==> src/rtl/dna_pkg.sv <==
// Shared types and constants for the DNA read deserializer slice.
package dna_pkg;

  localparam int NUM_OF_NUCLEOTIDES = 40;
  localparam int ASCII_SIZE         = 8;

  localparam logic [7:0] ASCII_A  = 8'h41;
  localparam logic [7:0] ASCII_C  = 8'h43;
  localparam logic [7:0] ASCII_G  = 8'h47;
  localparam logic [7:0] ASCII_T  = 8'h54;
  localparam logic [7:0] ASCII_LA = 8'h61;
  localparam logic [7:0] ASCII_LC = 8'h63;
  localparam logic [7:0] ASCII_LG = 8'h67;
  localparam logic [7:0] ASCII_LT = 8'h74;

  typedef enum logic [1:0] {
    NT_A = 2'b00,
    NT_C = 2'b01,
    NT_G = 2'b10,
    NT_T = 2'b11
  } nucleotide_t;

  typedef logic [0:0] state_t;
  localparam state_t ST_COLLECT = 1'b0;
  localparam state_t ST_HOLD    = 1'b1;

endpackage

==> src/rtl/nucleotide_decode.sv <==
// ASCII nucleotide to 2-bit symbol decoder with invalid flag.
// DNA_LOWERCASE_EN: when defined, lowercase a/c/g/t decode like uppercase.
module nucleotide_decode #(
  parameter int ASCII_SIZE = dna_pkg::ASCII_SIZE
) (
  input  logic [ASCII_SIZE-1:0] in_char,
  output dna_pkg::nucleotide_t  sym,
  output logic                  invalid
);
  import dna_pkg::*;

  always_comb begin
    sym     = NT_A;
    invalid = 1'b0;
    case (in_char)
      ASCII_SIZE'(ASCII_A):  sym = NT_A;
      ASCII_SIZE'(ASCII_C):  sym = NT_C;
      ASCII_SIZE'(ASCII_G):  sym = NT_G;
      ASCII_SIZE'(ASCII_T):  sym = NT_T;
`ifdef DNA_LOWERCASE_EN
      ASCII_SIZE'(ASCII_LA): sym = NT_A;
      ASCII_SIZE'(ASCII_LC): sym = NT_C;
      ASCII_SIZE'(ASCII_LG): sym = NT_G;
      ASCII_SIZE'(ASCII_LT): sym = NT_T;
`endif
      // Unknown codes pack as A and poison the frame.
      default:               invalid = 1'b1;
    endcase
  end

endmodule

==> src/rtl/dna_read_deserializer.sv <==
// Collects NUM_OF_NUCLEOTIDES ASCII characters into one packed 2-bit frame with
// a sticky error flag; DNA_LOWERCASE_EN is handled inside nucleotide_decode.
module dna_read_deserializer #(
  parameter int NUM_OF_NUCLEOTIDES = dna_pkg::NUM_OF_NUCLEOTIDES,
  parameter int ASCII_SIZE         = dna_pkg::ASCII_SIZE
) (
  input  logic                            clk,
  input  logic                            reset,
  input  logic                            flush,
  input  logic                            in_valid,
  input  logic [ASCII_SIZE-1:0]           in_char,
  output logic                            in_ready,
  output logic                            out_valid,
  input  logic                            out_ready,
  output logic [2*NUM_OF_NUCLEOTIDES-1:0] out_bits,
  output logic                            out_err
);
  import dna_pkg::*;

  localparam int W     = 2 * NUM_OF_NUCLEOTIDES;
  localparam int CNT_W = (NUM_OF_NUCLEOTIDES > 1) ? $clog2(NUM_OF_NUCLEOTIDES) : 1;
  localparam logic [CNT_W-1:0] CNT_LAST = CNT_W'(NUM_OF_NUCLEOTIDES - 1);

  state_t           state;
  logic [CNT_W-1:0] cnt;
  logic [W-1:0]     pack_p0;
  logic             err_p0;
  nucleotide_t      sym;
  logic             sym_invalid;
  logic             accept;
  logic             last;
  logic [W-1:0]     pack_next;

  nucleotide_decode #(
    .ASCII_SIZE(ASCII_SIZE)
  ) u_decode (
    .in_char (in_char),
    .sym     (sym),
    .invalid (sym_invalid)
  );

  assign in_ready  = (state == ST_COLLECT);
  assign out_valid = (state == ST_HOLD);
  assign accept    = in_valid && in_ready && !flush;
  assign last      = (cnt == CNT_LAST);
  // Shift left so the first nucleotide ends up in the top symbol slot.
  assign pack_next = {pack_p0[W-3:0], sym};

  // Collect stage: counter, packing register, sticky error; hold stage: output frame
  always_ff @(posedge clk or posedge reset) begin
    if (reset) begin
      state    <= ST_COLLECT;
      cnt      <= '0;
      pack_p0  <= '0;
      err_p0   <= 1'b0;
      out_bits <= '0;
      out_err  <= 1'b0;
    end else if (flush) begin
      state   <= ST_COLLECT;
      cnt     <= '0;
      pack_p0 <= '0;
      err_p0  <= 1'b0;
    end else if (state == ST_HOLD) begin
      if (out_ready) state <= ST_COLLECT;
    end else if (accept) begin
      if (last) begin
        cnt      <= '0;
        pack_p0  <= '0;
        err_p0   <= 1'b0;
        out_bits <= pack_next;
        out_err  <= err_p0 | sym_invalid;
        state    <= ST_HOLD;
      end else begin
        cnt     <= cnt + CNT_W'(1);
        pack_p0 <= pack_next;
        err_p0  <= err_p0 | sym_invalid;
      end
    end
  end

endmodule

==> config.mk <==
export PLATFORM = ihp-sg13g2
export DESIGN_NAME = dna_read_deserializer
export DESIGN_NICKNAME = d
export VERILOG_FILES = /design/src/rtl/dna_pkg.sv /design/src/rtl/nucleotide_decode.sv /design/src/rtl/dna_read_deserializer.sv
export SDC_FILE = /design/constraint.sdc
export NUM_CORES = 1
export LEC_CHECK = 0
export BUFFER_PORTS_ARGS = -buffer_cell sg13g2_buf_4
export CAP_MARGIN = 0
export CORE_MARGIN = 30
export CORE_UTILIZATION = 52
export DETAILED_ROUTE_END_ITERATION = 16
export GPL_TIMING_DRIVEN = 1
export PLACE_DENSITY = 0.76
export SYNTH_ARGS = -nofsm -noshare
export SYNTH_HDL_FRONTEND = slang
export SYNTH_SLANG_ARGS = --single-unit
==> constraint.sdc <==
create_clock -name clk -period 5 [get_ports clk]
set_input_delay 0.25 -clock clk [delete_from_list [all_inputs] [get_ports clk]]
set_output_delay 0.25 -clock clk [all_outputs]
set_load 0.005 [all_outputs]
==> metrics, run 1 <==
status complete, but fails checks; failing checks max-fanout violations; Mapped Area about 13,000 um^2; Post-Route WL around 21,000 um; Clock Skew 0.00654 ns; GRT Overall Usage between 5 and 6%; post-synthesis cell type count 26; final setup TNS 0 ns; Clk Latency, worst-skew pair 0.37 ns; WP data arrival 2.07 ns; final net count approximately 750; share of cells above drive strength 1 between 10% and 20%; Area growth, synth to finish 20.3%; Tot Pwr around 3.2 mW; Placement Cell Area roughly 14,000 um^2; number of synthesized register bits 167; initial antenna violation count 0; worst vdd ir roughly 1.5 mV; register area share after synthesis 64.6%; Hold Fails Final Rpt 0; number of max-cap violations 0; # setup viols final 0; DR WL Metal3 about 9000 um; fin crit period roughly 1.8 ns; Final period util about 36%; max-fanout violation count 1; Mapped Avg Cell Area about 22 um^2; delay of the slowest critical-path stage between 0.2 and 0.25 ns; initial core utilization about 53%; DR WL/cell 27.6 um; Synth Instances between 500 and 600; Antenna Diode Count 0; I/O pin cnt 96; synth top area cells dfrbpq_1, mux2_1, o21ai_1; Worst EP required approximately 5.2 ns; Slew Limit Fails 0; Tap Count 0; leading cell type in the layout, fill and taps excluded dfrbpq_1; ANT nets after route 0; Power Dens Cells approximately 210 nW/um^2; slowest stage cell, crit path dfrbpq_1; number of H-tree levels 5; CTS tree built; GP Congestion between 0.5 and 0.6; Overflow after GRT 0; die height ~220 um; hpwl dp about 15,000 um; Post-Syn Nets between 500 and 600; CTS resizes 0; cts hold-fix bufs 0; Routed Metal4 length roughly 170 um; DR vias/cell just under 6; type of origin of the critical path flop; vias in the first global route ~4,700; largest net degree at the start of global routing 17; Synth top area share 64.6%; row cnt 41; Crit Path Max Fanout 8; die span in x roughly 220 um; WL Metal2 between 10,000 and 15,000 um; Slew @ Worst Pin between 0.3 and 0.4 ns; vias between 4,000 and 5,000; CTS Buf Count 49; CTS root buf buf_8; First-pass DRT Iterations 4; Post-CTS Setup Bufs 0; FMAX around 0.55 GHz; buffers added on ports 95; Max clock buf depth 3; Critical Path End Type flop; Min-Delay Path Class input pin to flop; core area around 24,000 um^2; Crit path top cell by count buf_1; clk slew on worst S/H paths ~0.030 ns; Die Footprint around 47,000 um^2; commonest cells after routing, fill and taps aside dfrbpq_1, buf_4, inv_1; CP Class flop to flop; CTS sink count 167; DR DRC count 0; critical path cell sequence nand3_1 -> nor4_2 -> nand2b_2 -> buf_1 -> buf_1 -> buf_1 -> buf_1 -> o21ai_1; Design Area, Final ~15,000 um^2; Slew HR between 80% and 90%; Lkg Pwr 684 nW; RSZ-0062 raised after global routing no; Synth area leader dfrbpq_1; DRT iter0 DRCs 190; Synth Warn # 1; global-route wire length before repair roughly 33,000 um
==> cells in the mapped netlist, drive strengths merged <==
master	n
and3	2
a21oi	4
or2	1
a22oi	1
a21o	2
inv	83
nand2	79
mux2	83
nand3	3
nor3	3
buf	28
nand2b	3
xor2	2
xnor2	2
nor2	8
o21ai	78
nor4	4
dfrbpq	167
nor2b	10
==> state kept, by name, indices dropped and copies added (netlist names) <==
signal,flops
cnt,6
err_p0,1
out_bits,80
out_err,1
out_valid,1
pack_p0,78
==> cell type report <==
cell class / count / area [um^2]
fill: 1102 / 8860
sequential: 167 / 8180
multi-input combinational: 285 / 3250
timing repair buffer: 155 / 1810
clock buffer: 49 / 1500
inverter: 83 / 452
clock inverter: 7 / 38.1
==> logic make-up (layout without fill, tap and decap cells) <==
kind of cell / count (synthesis) / in the layout / synth area share (%)
buffers and inverters: 111 / 294 / 9.74
DFF: 167 / 167 / 64.6
and+or+nand+nor: 113 / 113 / 7.15
AOI/OAI and AO/OA: 85 / 85 / 6.16
muxes: 83 / 83 / 11.9
xor gates and xnor gates: 4 / 4 / 0.458
==> worst max-delay path, delay by kind of cell (launching register included) <==
kind | cells | cell delay, ns
AOI/OAI and AO/OA | 1 | 0.10
buffers and inverters | 4 | 0.81
DFF | 1 | 0.22
and+or+nand+nor | 3 | 0.57
==> per-stage QoR <==
| stage | worst slack [ns] | instances | hold WS (ns) | utilization [%] |
|---|---|---|---|---|
| finish | 3.18 | 746 | 0.0966 | 63.2 |
| global route | 3.01 | 746 | 0.0794 | 63.2 |
| CTS | 3.15 | 746 | 0.0821 | 63.2 |
| detailed placement | 3.16 | 690 | 0.286 | 56.8 |
| global placement | 3.27 | 690 | 0.279 | 56.8 |
| floorplan | 1.70 | 563 | 0.262 | - |
==> worst paths after layout <==
| check | slack, ns | endpoint | from | depth (start not counted) |
|---|---|---|---|---|
| setup / recovery | 3.18 | pack_p0[32] | cnt[0] | 8 |
| hold / removal | 0.1 | out_valid | out_ready | 3 |
| setup reg to reg | 3.18 | pack_p0[32] | cnt[0] | 8 |
| hold reg to reg | 0.29 | pack_p0[76] | pack_p0[76] | 2 |
| max in group asynchronous | 3.66 | out_bits[61] | reset | 7 |
| min in group asynchronous | 0.13 | out_bits[28] | reset | 2 |
==> layer usage <==
metal / global-route usage [%] / vias up / share of wire [%]
Metal3: 9.42 / 38 / 44
Metal2: 15.1 / 1957 / 55
Metal4: 0 / 0 / 0.84
Metal1: - / 2324 / -
Metal5: 0 / - / 0
==> report_power, final <==
group / switching [mW] / total, mW / internal [mW]
Combinational: 0.0343 / 0.0486 / 0.0142
Clock: 0.420 / 1.37 / 0.952
Sequential: 0.00114 / 1.81 / 1.81
Power figures use the tool's default switching activity.
==> inputs of run 2 (changes only) <==
==> constraint.sdc (replaced) <==
create_clock -name clk -period 1.83 [get_ports clk]
set_input_delay 0.0915 -clock clk [delete_from_list [all_inputs] [get_ports clk]]
set_output_delay 0.0915 -clock clk [all_outputs]
set_load 0.005 [all_outputs]
==> run 2 against run 1 <==
The run still ends with max-fanout violations unresolved. Setup slack worse by 2.8 ns. Wire length up 3.6%. Clock power rose to 2.7 times the previous value. Sequential cell count stayed put. Die area did not move. Clock-buffer cell count stayed put. Sequential share of layout area fell by 0.58 points. Critical endpoint is now out_bits[40]. Largest cell class unchanged. Largest power group unchanged. Highest routed layer unchanged.
==> metrics, run 2 (synthesis results as in run 1) <==
WP data arrival 1.73 ns (-0.34 ns); type of origin of the critical path flop; Clk Latency, worst-skew pair 0.37 ns (about the same); buffers added on ports 95 (unchanged); Final period util 80.7% (+44 points); clock group share of total power 42.4% (about the same); reg2reg setup slack 0.35 ns (-2.82 ns); switching share of power 14.2% (+0.086 points); CTS tree built; final net count 770 (+2.1%); crit path launch cnt[1]; Finished Layout Cells 762 (+2.1%); vias in the first global route 4,852 (+3.4%); Clock Skew 0.00591 ns (-0.000639 ns); DRT iter0 DRCs 156 (-18%); Antenna Diode Count 0 (unchanged); Critical Path End Type flop; share of cells above drive strength 1 20.3% (+0.50 points); area of all sequential standard cells 8180 um^2 (unchanged); delay of the slowest critical-path stage 0.22 ns (about the same); vias 4,435 (+2.7%); final setup TNS 0 ns (unchanged); Die Footprint 46,700 um^2 (unchanged); WL Metal2 11,400 um (+0.97%); Reg with most FFs out_bits; GRT Overall Usage 6.14% (+0.17 points); Slew Limit Fails 0 (unchanged); Gate power share 1.6% (about the same); critical path cell sequence nand3_1 -> nor4_2 -> nand2_2 -> buf_4 -> buf_1 -> mux2_1; CTS sink count 167 (unchanged); hpwl dp 15,900 um (+3.1%); row cnt 41 (unchanged); clk slew on worst S/H paths 0.03 ns (about the same); max reg flops 80 (unchanged); Slew @ Worst Pin 0.316 ns (-0.0182 ns); # setup viols final 0 (unchanged); DR DRC count 0 (unchanged); DR WL/cell 28.0 um (+1.4%); largest net degree at the start of global routing 17 (unchanged); Hold Fails Final Rpt 0 (unchanged); DR WL Metal3 9620 um (+5.8%); ANT nets after route 0 (unchanged); First-pass DRT Iterations 4 (unchanged); failing checks max-fanout violations; global-route wire length before repair 33,600 um (+3.0%); I/O pin cnt 96 (unchanged); Flop pwr share 55.9% (about the same); Min-Delay Path Class input pin to flop; Worst EP required 2.08 ns (-3.16 ns); CTS Buf Count 49 (unchanged); CTS root buf buf_8; Post-Route WL 21,300 um (+3.6%); die height 216 um (unchanged); # fillers 1,127 (+2.3%); end point of the critical path out_bits[40]; number of max-cap violations 0 (unchanged); initial antenna violation count 0 (unchanged); Tap Count 0 (unchanged); Area growth, synth to finish 21.6%; Max clock buf depth 3 (unchanged); slowest stage cell, crit path nand3_1; worst hold slack 0.0287 ns (-0.0679 ns); worst vdd ir 10.0 mV (+560%); Routed Metal4 length 264 um (+53%); leading cell type in the layout, fill and taps excluded dfrbpq_1; number of H-tree levels 5 (unchanged); Lkg Pwr 669 nW (-2.1%); status complete, but fails checks; RSZ-0062 raised after global routing no; core area 24,100 um^2 (unchanged); max-fanout violation count 1 (unchanged); biggest regs out_bits: 80 flops, pack_p0: 78 flops, cnt: 6 flops; fin crit period 1.48 ns (-0.346 ns); GP Congestion 0.527 (+1.1%); Tot Pwr 8.85 mW (+170%); Crit Reg-Reg Startpoint cnt[1]; critical path depth 6 (-2); delay-heaviest family, CP simple AND/OR/NAND/NOR gates; Crit Reg-Reg Endpoint out_bits[40]; CTS resizes 0 (unchanged); initial core utilization 52.5% (unchanged); WP buf/inv 2 (-2); P_int 7.60 mW (+170%); dpl cells 703 (+1.9%); Slew HR 87.4% (+0.72 points); path depth of the worst reg2reg path 6 (-2); switching power 1.25 mW (+180%); commonest cells after routing, fill and taps aside dfrbpq_1, buf_4, inv_1; DR vias/cell 5.82 (+0.53%); Overflow after GRT 0 (unchanged); FMAX 0.677 GHz (+23%); Crit Path Max Fanout 8 (unchanged); die span in x 216 um (unchanged); CP Class flop to flop; area taken by multi-input logic gates 3250 um^2 (unchanged); Power Dens Cells 575 nW/um^2 (+170%)
-- run 2: final cells by class --
cell class	instances	share of cell area [%]
multi-input cells	285	21.1
repair buffers	171	12.8
flip-flops and latches	167	53.1
clock inverters	7	0.247
inverters	83	2.94
clock buffers	49	9.76
-- run 2: worst register-to-register path, stage by stage (launching register included) --
cell and delay, ns:
dfrbpq_1 0.21, nand3_1 0.22, nor4_2 0.23, nand2_2 0.19, buf_4 0.16, buf_1 0.19
mux2_1 0.17
-- run 2: routing by layer --
metal,part of all wire [%],GRT usage [%],vias up
Metal1,-,-,2356
Metal2,54,14.9,2020
Metal3,45,10.1,59
Metal4,1.2,0.0276,0
Metal5,0,0,-
-- run 2: worst min-delay path by stage --
stage                           start     endpoint  slack [ns]  cells after the start
final                      in_char[2]  out_bits[1]        0.03                      3
after global routing       in_char[2]  out_bits[1]        0.02                      3
after CTS                  in_char[2]  out_bits[1]        0.03                      3
after detailed placement  pack_p0[77]  pack_p0[77]        0.29                      2
after global placement    pack_p0[76]  pack_p0[76]        0.28                      2
after floorplan             out_ready    out_valid        0.23                      2
-- run 2: power groups by stage --
stage          Sequential, mW  Combinational, mW  Clock [mW]
2_1_floorplan            5.00              0.110           0
5_1_grt                  4.95              0.161        3.96
6_report                 4.95              0.145        3.75
3_3_place_gp             4.99              0.136           0
4_1_cts                  4.95              0.147        3.79
3_5_place_dp             4.99              0.142           0
-- run 2: timing repair --
item | 4_1_cts | 5_1_grt
setup buffers | 0 | 0
hold endpoints to repair | 8 | 0
hold buffers | 3 | 0
-- run 2: metrics by stage --
stage / worst slack, ns / utilization [%] / instance area, um^2
after detailed placement: 0.354 / 57.3 / 13800
after global placement: 0.469 / 57.3 / 13800
after global routing: 0.238 / 63.9 / 15400
after floorplan: 0.0845 / - / 12700
final: 0.352 / 63.9 / 15400
after CTS: 0.339 / 63.9 / 15400
==> inputs of run 3 (changes only) <==
--- a/config.mk
+++ b/config.mk
@@ -5,13 +5,14 @@
 export SDC_FILE = /design/constraint.sdc
 export NUM_CORES = 1
 export LEC_CHECK = 0
+export ABC_AREA = 1
 export BUFFER_PORTS_ARGS = -buffer_cell sg13g2_buf_4
 export CAP_MARGIN = 0
 export CORE_MARGIN = 30
 export CORE_UTILIZATION = 52
 export DETAILED_ROUTE_END_ITERATION = 16
 export GPL_TIMING_DRIVEN = 1
-export PLACE_DENSITY = 0.76
+export PLACE_DENSITY = 0.75
 export SYNTH_ARGS = -nofsm -noshare
 export SYNTH_HDL_FRONTEND = slang
 export SYNTH_SLANG_ARGS = --single-unit
==> constraint.sdc (replaced) <==
create_clock -name clk -period 1.5 [get_ports clk]
set_input_delay 0.075 -clock clk [delete_from_list [all_inputs] [get_ports clk]]
set_output_delay 0.075 -clock clk [all_outputs]
set_load 0.005 [all_outputs]
==> run 3 against run 2 <==
The run still ends with max-fanout violations unresolved. Critical path depth up 3. Final cell count up 15%. Maximum frequency up 7.8%. Synthesized area up 2.4%. Critical path type unchanged. Largest power group unchanged.
==> metrics, run 3 <==
CTS sink count 167 (unchanged); fin crit period 1.37 ns (-0.108 ns); Clk Latency, worst-skew pair 0.37 ns (about the same); slowest stage cell, crit path dfrbpq_1; WP data arrival 1.62 ns (-0.11 ns); final net count 881 (+14%); failing checks max-fanout violations; Power Dens Cells 686 nW/um^2 (+19%); CTS root buf buf_8; DR WL Metal3 9710 um (+0.96%); vias 5,007 (+13%); commonest cells after routing, fill and taps aside dfrbpq_1, inv_1, buf_4; Post-Syn Nets 678 (+18%); post-synthesis cell type count 23 (-12%); buffers added on ports 95 (unchanged); FMAX 0.730 GHz (+7.8%); P_int 9.27 mW (+22%); Area growth, synth to finish 22.1%; Routed Metal4 length 197 um (-25%); First-pass DRT Iterations 4 (unchanged); Synth Warn # 1 (unchanged); ANT nets after route 0 (unchanged); Post-Route WL 22,700 um (+6.7%); WL Metal2 12,800 um (+12%); delay of the slowest critical-path stage 0.21 ns (about the same); Gate power share 1.8% (+0.2 points); Slew @ Worst Pin 0.233 ns (-0.0836 ns); top layer in use Metal4; Max clock buf depth 3 (unchanged); register area share after synthesis 63.1% (-1.5 points); Reg with most FFs out_bits; CTS tree built; ys flop type dfrbpq_1; Final period util 91.3% (+11 points); switching share of power 14.7% (+0.49 points); Die Footprint 47,500 um^2 (+1.7%); Hold Fails Final Rpt 0 (unchanged); Mapped Avg Cell Area 19.5 um^2 (-13%); Worst EP required 1.75 ns (-0.33 ns); CTS resizes 0 (unchanged); switching power 1.59 mW (+27%); synth top area cells dfrbpq_1, a21oi_2, o21ai_1; CTS Buf Count 49 (unchanged); clock group share of total power 42.6% (+0.2 points); top cells by count, synth dfrbpq_1, nand2_1, inv_1; Crit Path Max Fanout 8 (unchanged); initial antenna violation count 0 (unchanged); clk slew on worst S/H paths 0.02 ns (about the same); share of cells above drive strength 1 28.4% (+8.1 points); Tap Count 0 (unchanged); Critical Path End Type flop; global-route wire length before repair 35,800 um (+6.8%); DR vias/cell 5.74 (-1.5%); critical path cell sequence nand2_2 -> nor2_2 -> nand4_1 -> nor2b_2 -> buf_8 -> buf_2 -> buf_1 -> nor2_1 -> a21oi_2; Slew HR 90.7% (+3.3 points); final setup TNS 0 ns (unchanged); Mapped Area 13,000 um^2 (+2.4%); number of max-cap violations 0 (unchanged); Synth top area share 63.1% (-1.5 points); Synth area leader dfrbpq_1; RSZ-0062 raised after global routing no; DR WL/cell 26.0 um (-6.9%); # setup viols final 0 (unchanged); WP buf/inv 3 (+1); Clock Skew 0.00560 ns (-0.000310 ns); Antenna Diode Count 0 (unchanged); delay-heaviest family, CP simple AND/OR/NAND/NOR gates; most numerous cell in the Yosys netlist dfrbpq_1; max-fanout violation count 1 (unchanged); I/O pin cnt 96 (unchanged); CP Class flop to flop; largest net degree at the start of global routing 17 (unchanged); max reg flops 80 (unchanged); GP Congestion 0.515 (-2.2%); DRT iter0 DRCs 241 (+54%); DR DRC count 0 (unchanged); core area 24,400 um^2 (+1.2%); row cnt 41 (unchanged); Slew Limit Fails 0 (unchanged); status complete, but fails checks; hpwl dp 17,300 um (+8.7%); GRT Overall Usage 6.45% (+0.31 points); number of H-tree levels 5 (unchanged); Lkg Pwr 667 nW (-0.33%); Synth Instances 665 (+18%); vias in the first global route 5,321 (+9.7%); initial core utilization 53.2% (+0.61 points); Post-Place Setup Slack 0.121 ns (-0.233 ns); die height 218 um (+0.86%); biggest regs out_bits: 80 flops, pack_p0: 78 flops, cnt: 6 flops; Overflow after GRT 0 (unchanged); type of origin of the critical path flop; worst vdd ir 7.02 mV (-30%); number of synthesized register bits 167 (unchanged); die span in x 218 um (+0.86%); worst setup margin 0.130 ns (-0.222 ns); leading cell type in the layout, fill and taps excluded dfrbpq_1; Min-Delay Path Class input pin to flop; Flop pwr share 55.7% (-0.2 points)
==> run 3: cell types whose count changed in the layout (fill, tap and decap cells not counted), moves of 4 or more <==
cell,before,now
a21oi_2,0,76
buf_2,4,17
inv_1,89,99
mux2_1,83,0
nand2_1,78,96
nor2_1,7,85
nor2b_1,10,0
nor3_1,3,7
o21ai_1,78,85
==> run 3: kinds of logic (layout without fill, tap and decap cells) <==
logic type	after synthesis	in the layout	synth area share, %
buffers and inverters	131	339	10.5
flip-flops	167	167	63.1
AO/OA/AOI/OAI	168	168	15.0
AND/OR/NAND/NOR	199	199	11.5
==> run 3: worst paths after layout <==
check | startpoint | end | slack [ns] | depth (start not counted)
max | cnt[0] | out_bits[41] | 0.13 | 9
min | in_char[1] | out_bits[0] | 0.07 | 5
max reg2reg | cnt[0] | out_bits[41] | 0.13 | 9
min reg2reg | pack_p0[76] | out_bits[78] | 0.28 | 2
max in group asynchronous | reset | out_bits[14] | 0.66 | 5
min in group asynchronous | reset | pack_p0[38] | 0.31 | 3
==> run 3: per-layer routing <==
| layer | up-vias | GRT usage (%) |
|---|---|---|
| Metal2 | 2289 | 16.6 |
| Metal1 | 2670 | - |
| Metal4 | 0 | 0 |
| Metal3 | 48 | 9.89 |
| Metal5 | - | 0 |
==> run 3: worst reg2reg max path: stages, from the launching register on <==
cell and delay (ns):
dfrbpq_1 0.21, nand2_2 0.09, nor2_2 0.08, nand4_1 0.17, nor2b_2 0.14, buf_8 0.11
buf_2 0.13, buf_1 0.18, nor2_1 0.08, a21oi_2 0.06
==> run 3: power groups by stage <==
stage,logic (mW),registers (mW),clock network (mW)
3_5_place_dp,0.184,6.10,0
3_3_place_gp,0.175,6.10,0
2_1_floorplan,0.113,6.10,0
6_report,0.191,6.05,4.63
5_1_grt,0.212,6.05,4.87
4_1_cts,0.193,6.05,4.68
==> run 3: final cells by class <==
type,instances,area (um^2)
fill,1133,8560
sequential,167,8180
multi-input combinational,367,3430
timing repair buffer,187,2140
clock buffer,49,1500
inverter,96,537
clock inverter,7,38.1
==> run 3: timing repair <==
item,4_1_cts,5_1_grt
hold buffers,4,0
setup buffers,0,1
endpoints found under the setup margin,0,8
hold endpoints to repair,8,0
==> run 3: per-stage QoR <==
step / power (mW) / hold slack (ns) / util, % / instances / instance area [um^2]
CTS: 10.9 / 0.0377 / 64.9 / 872 / 15800
detailed placement: 6.29 / 0.234 / 58.3 / 812 / 14200
floorplan: 6.22 / 0.134 / - / 665 / 13000
finish: 10.9 / 0.0659 / 64.9 / 873 / 15800
global route: 11.1 / 0.0798 / 64.9 / 873 / 15800
global placement: 6.28 / 0.231 / 58.3 / 812 / 14200
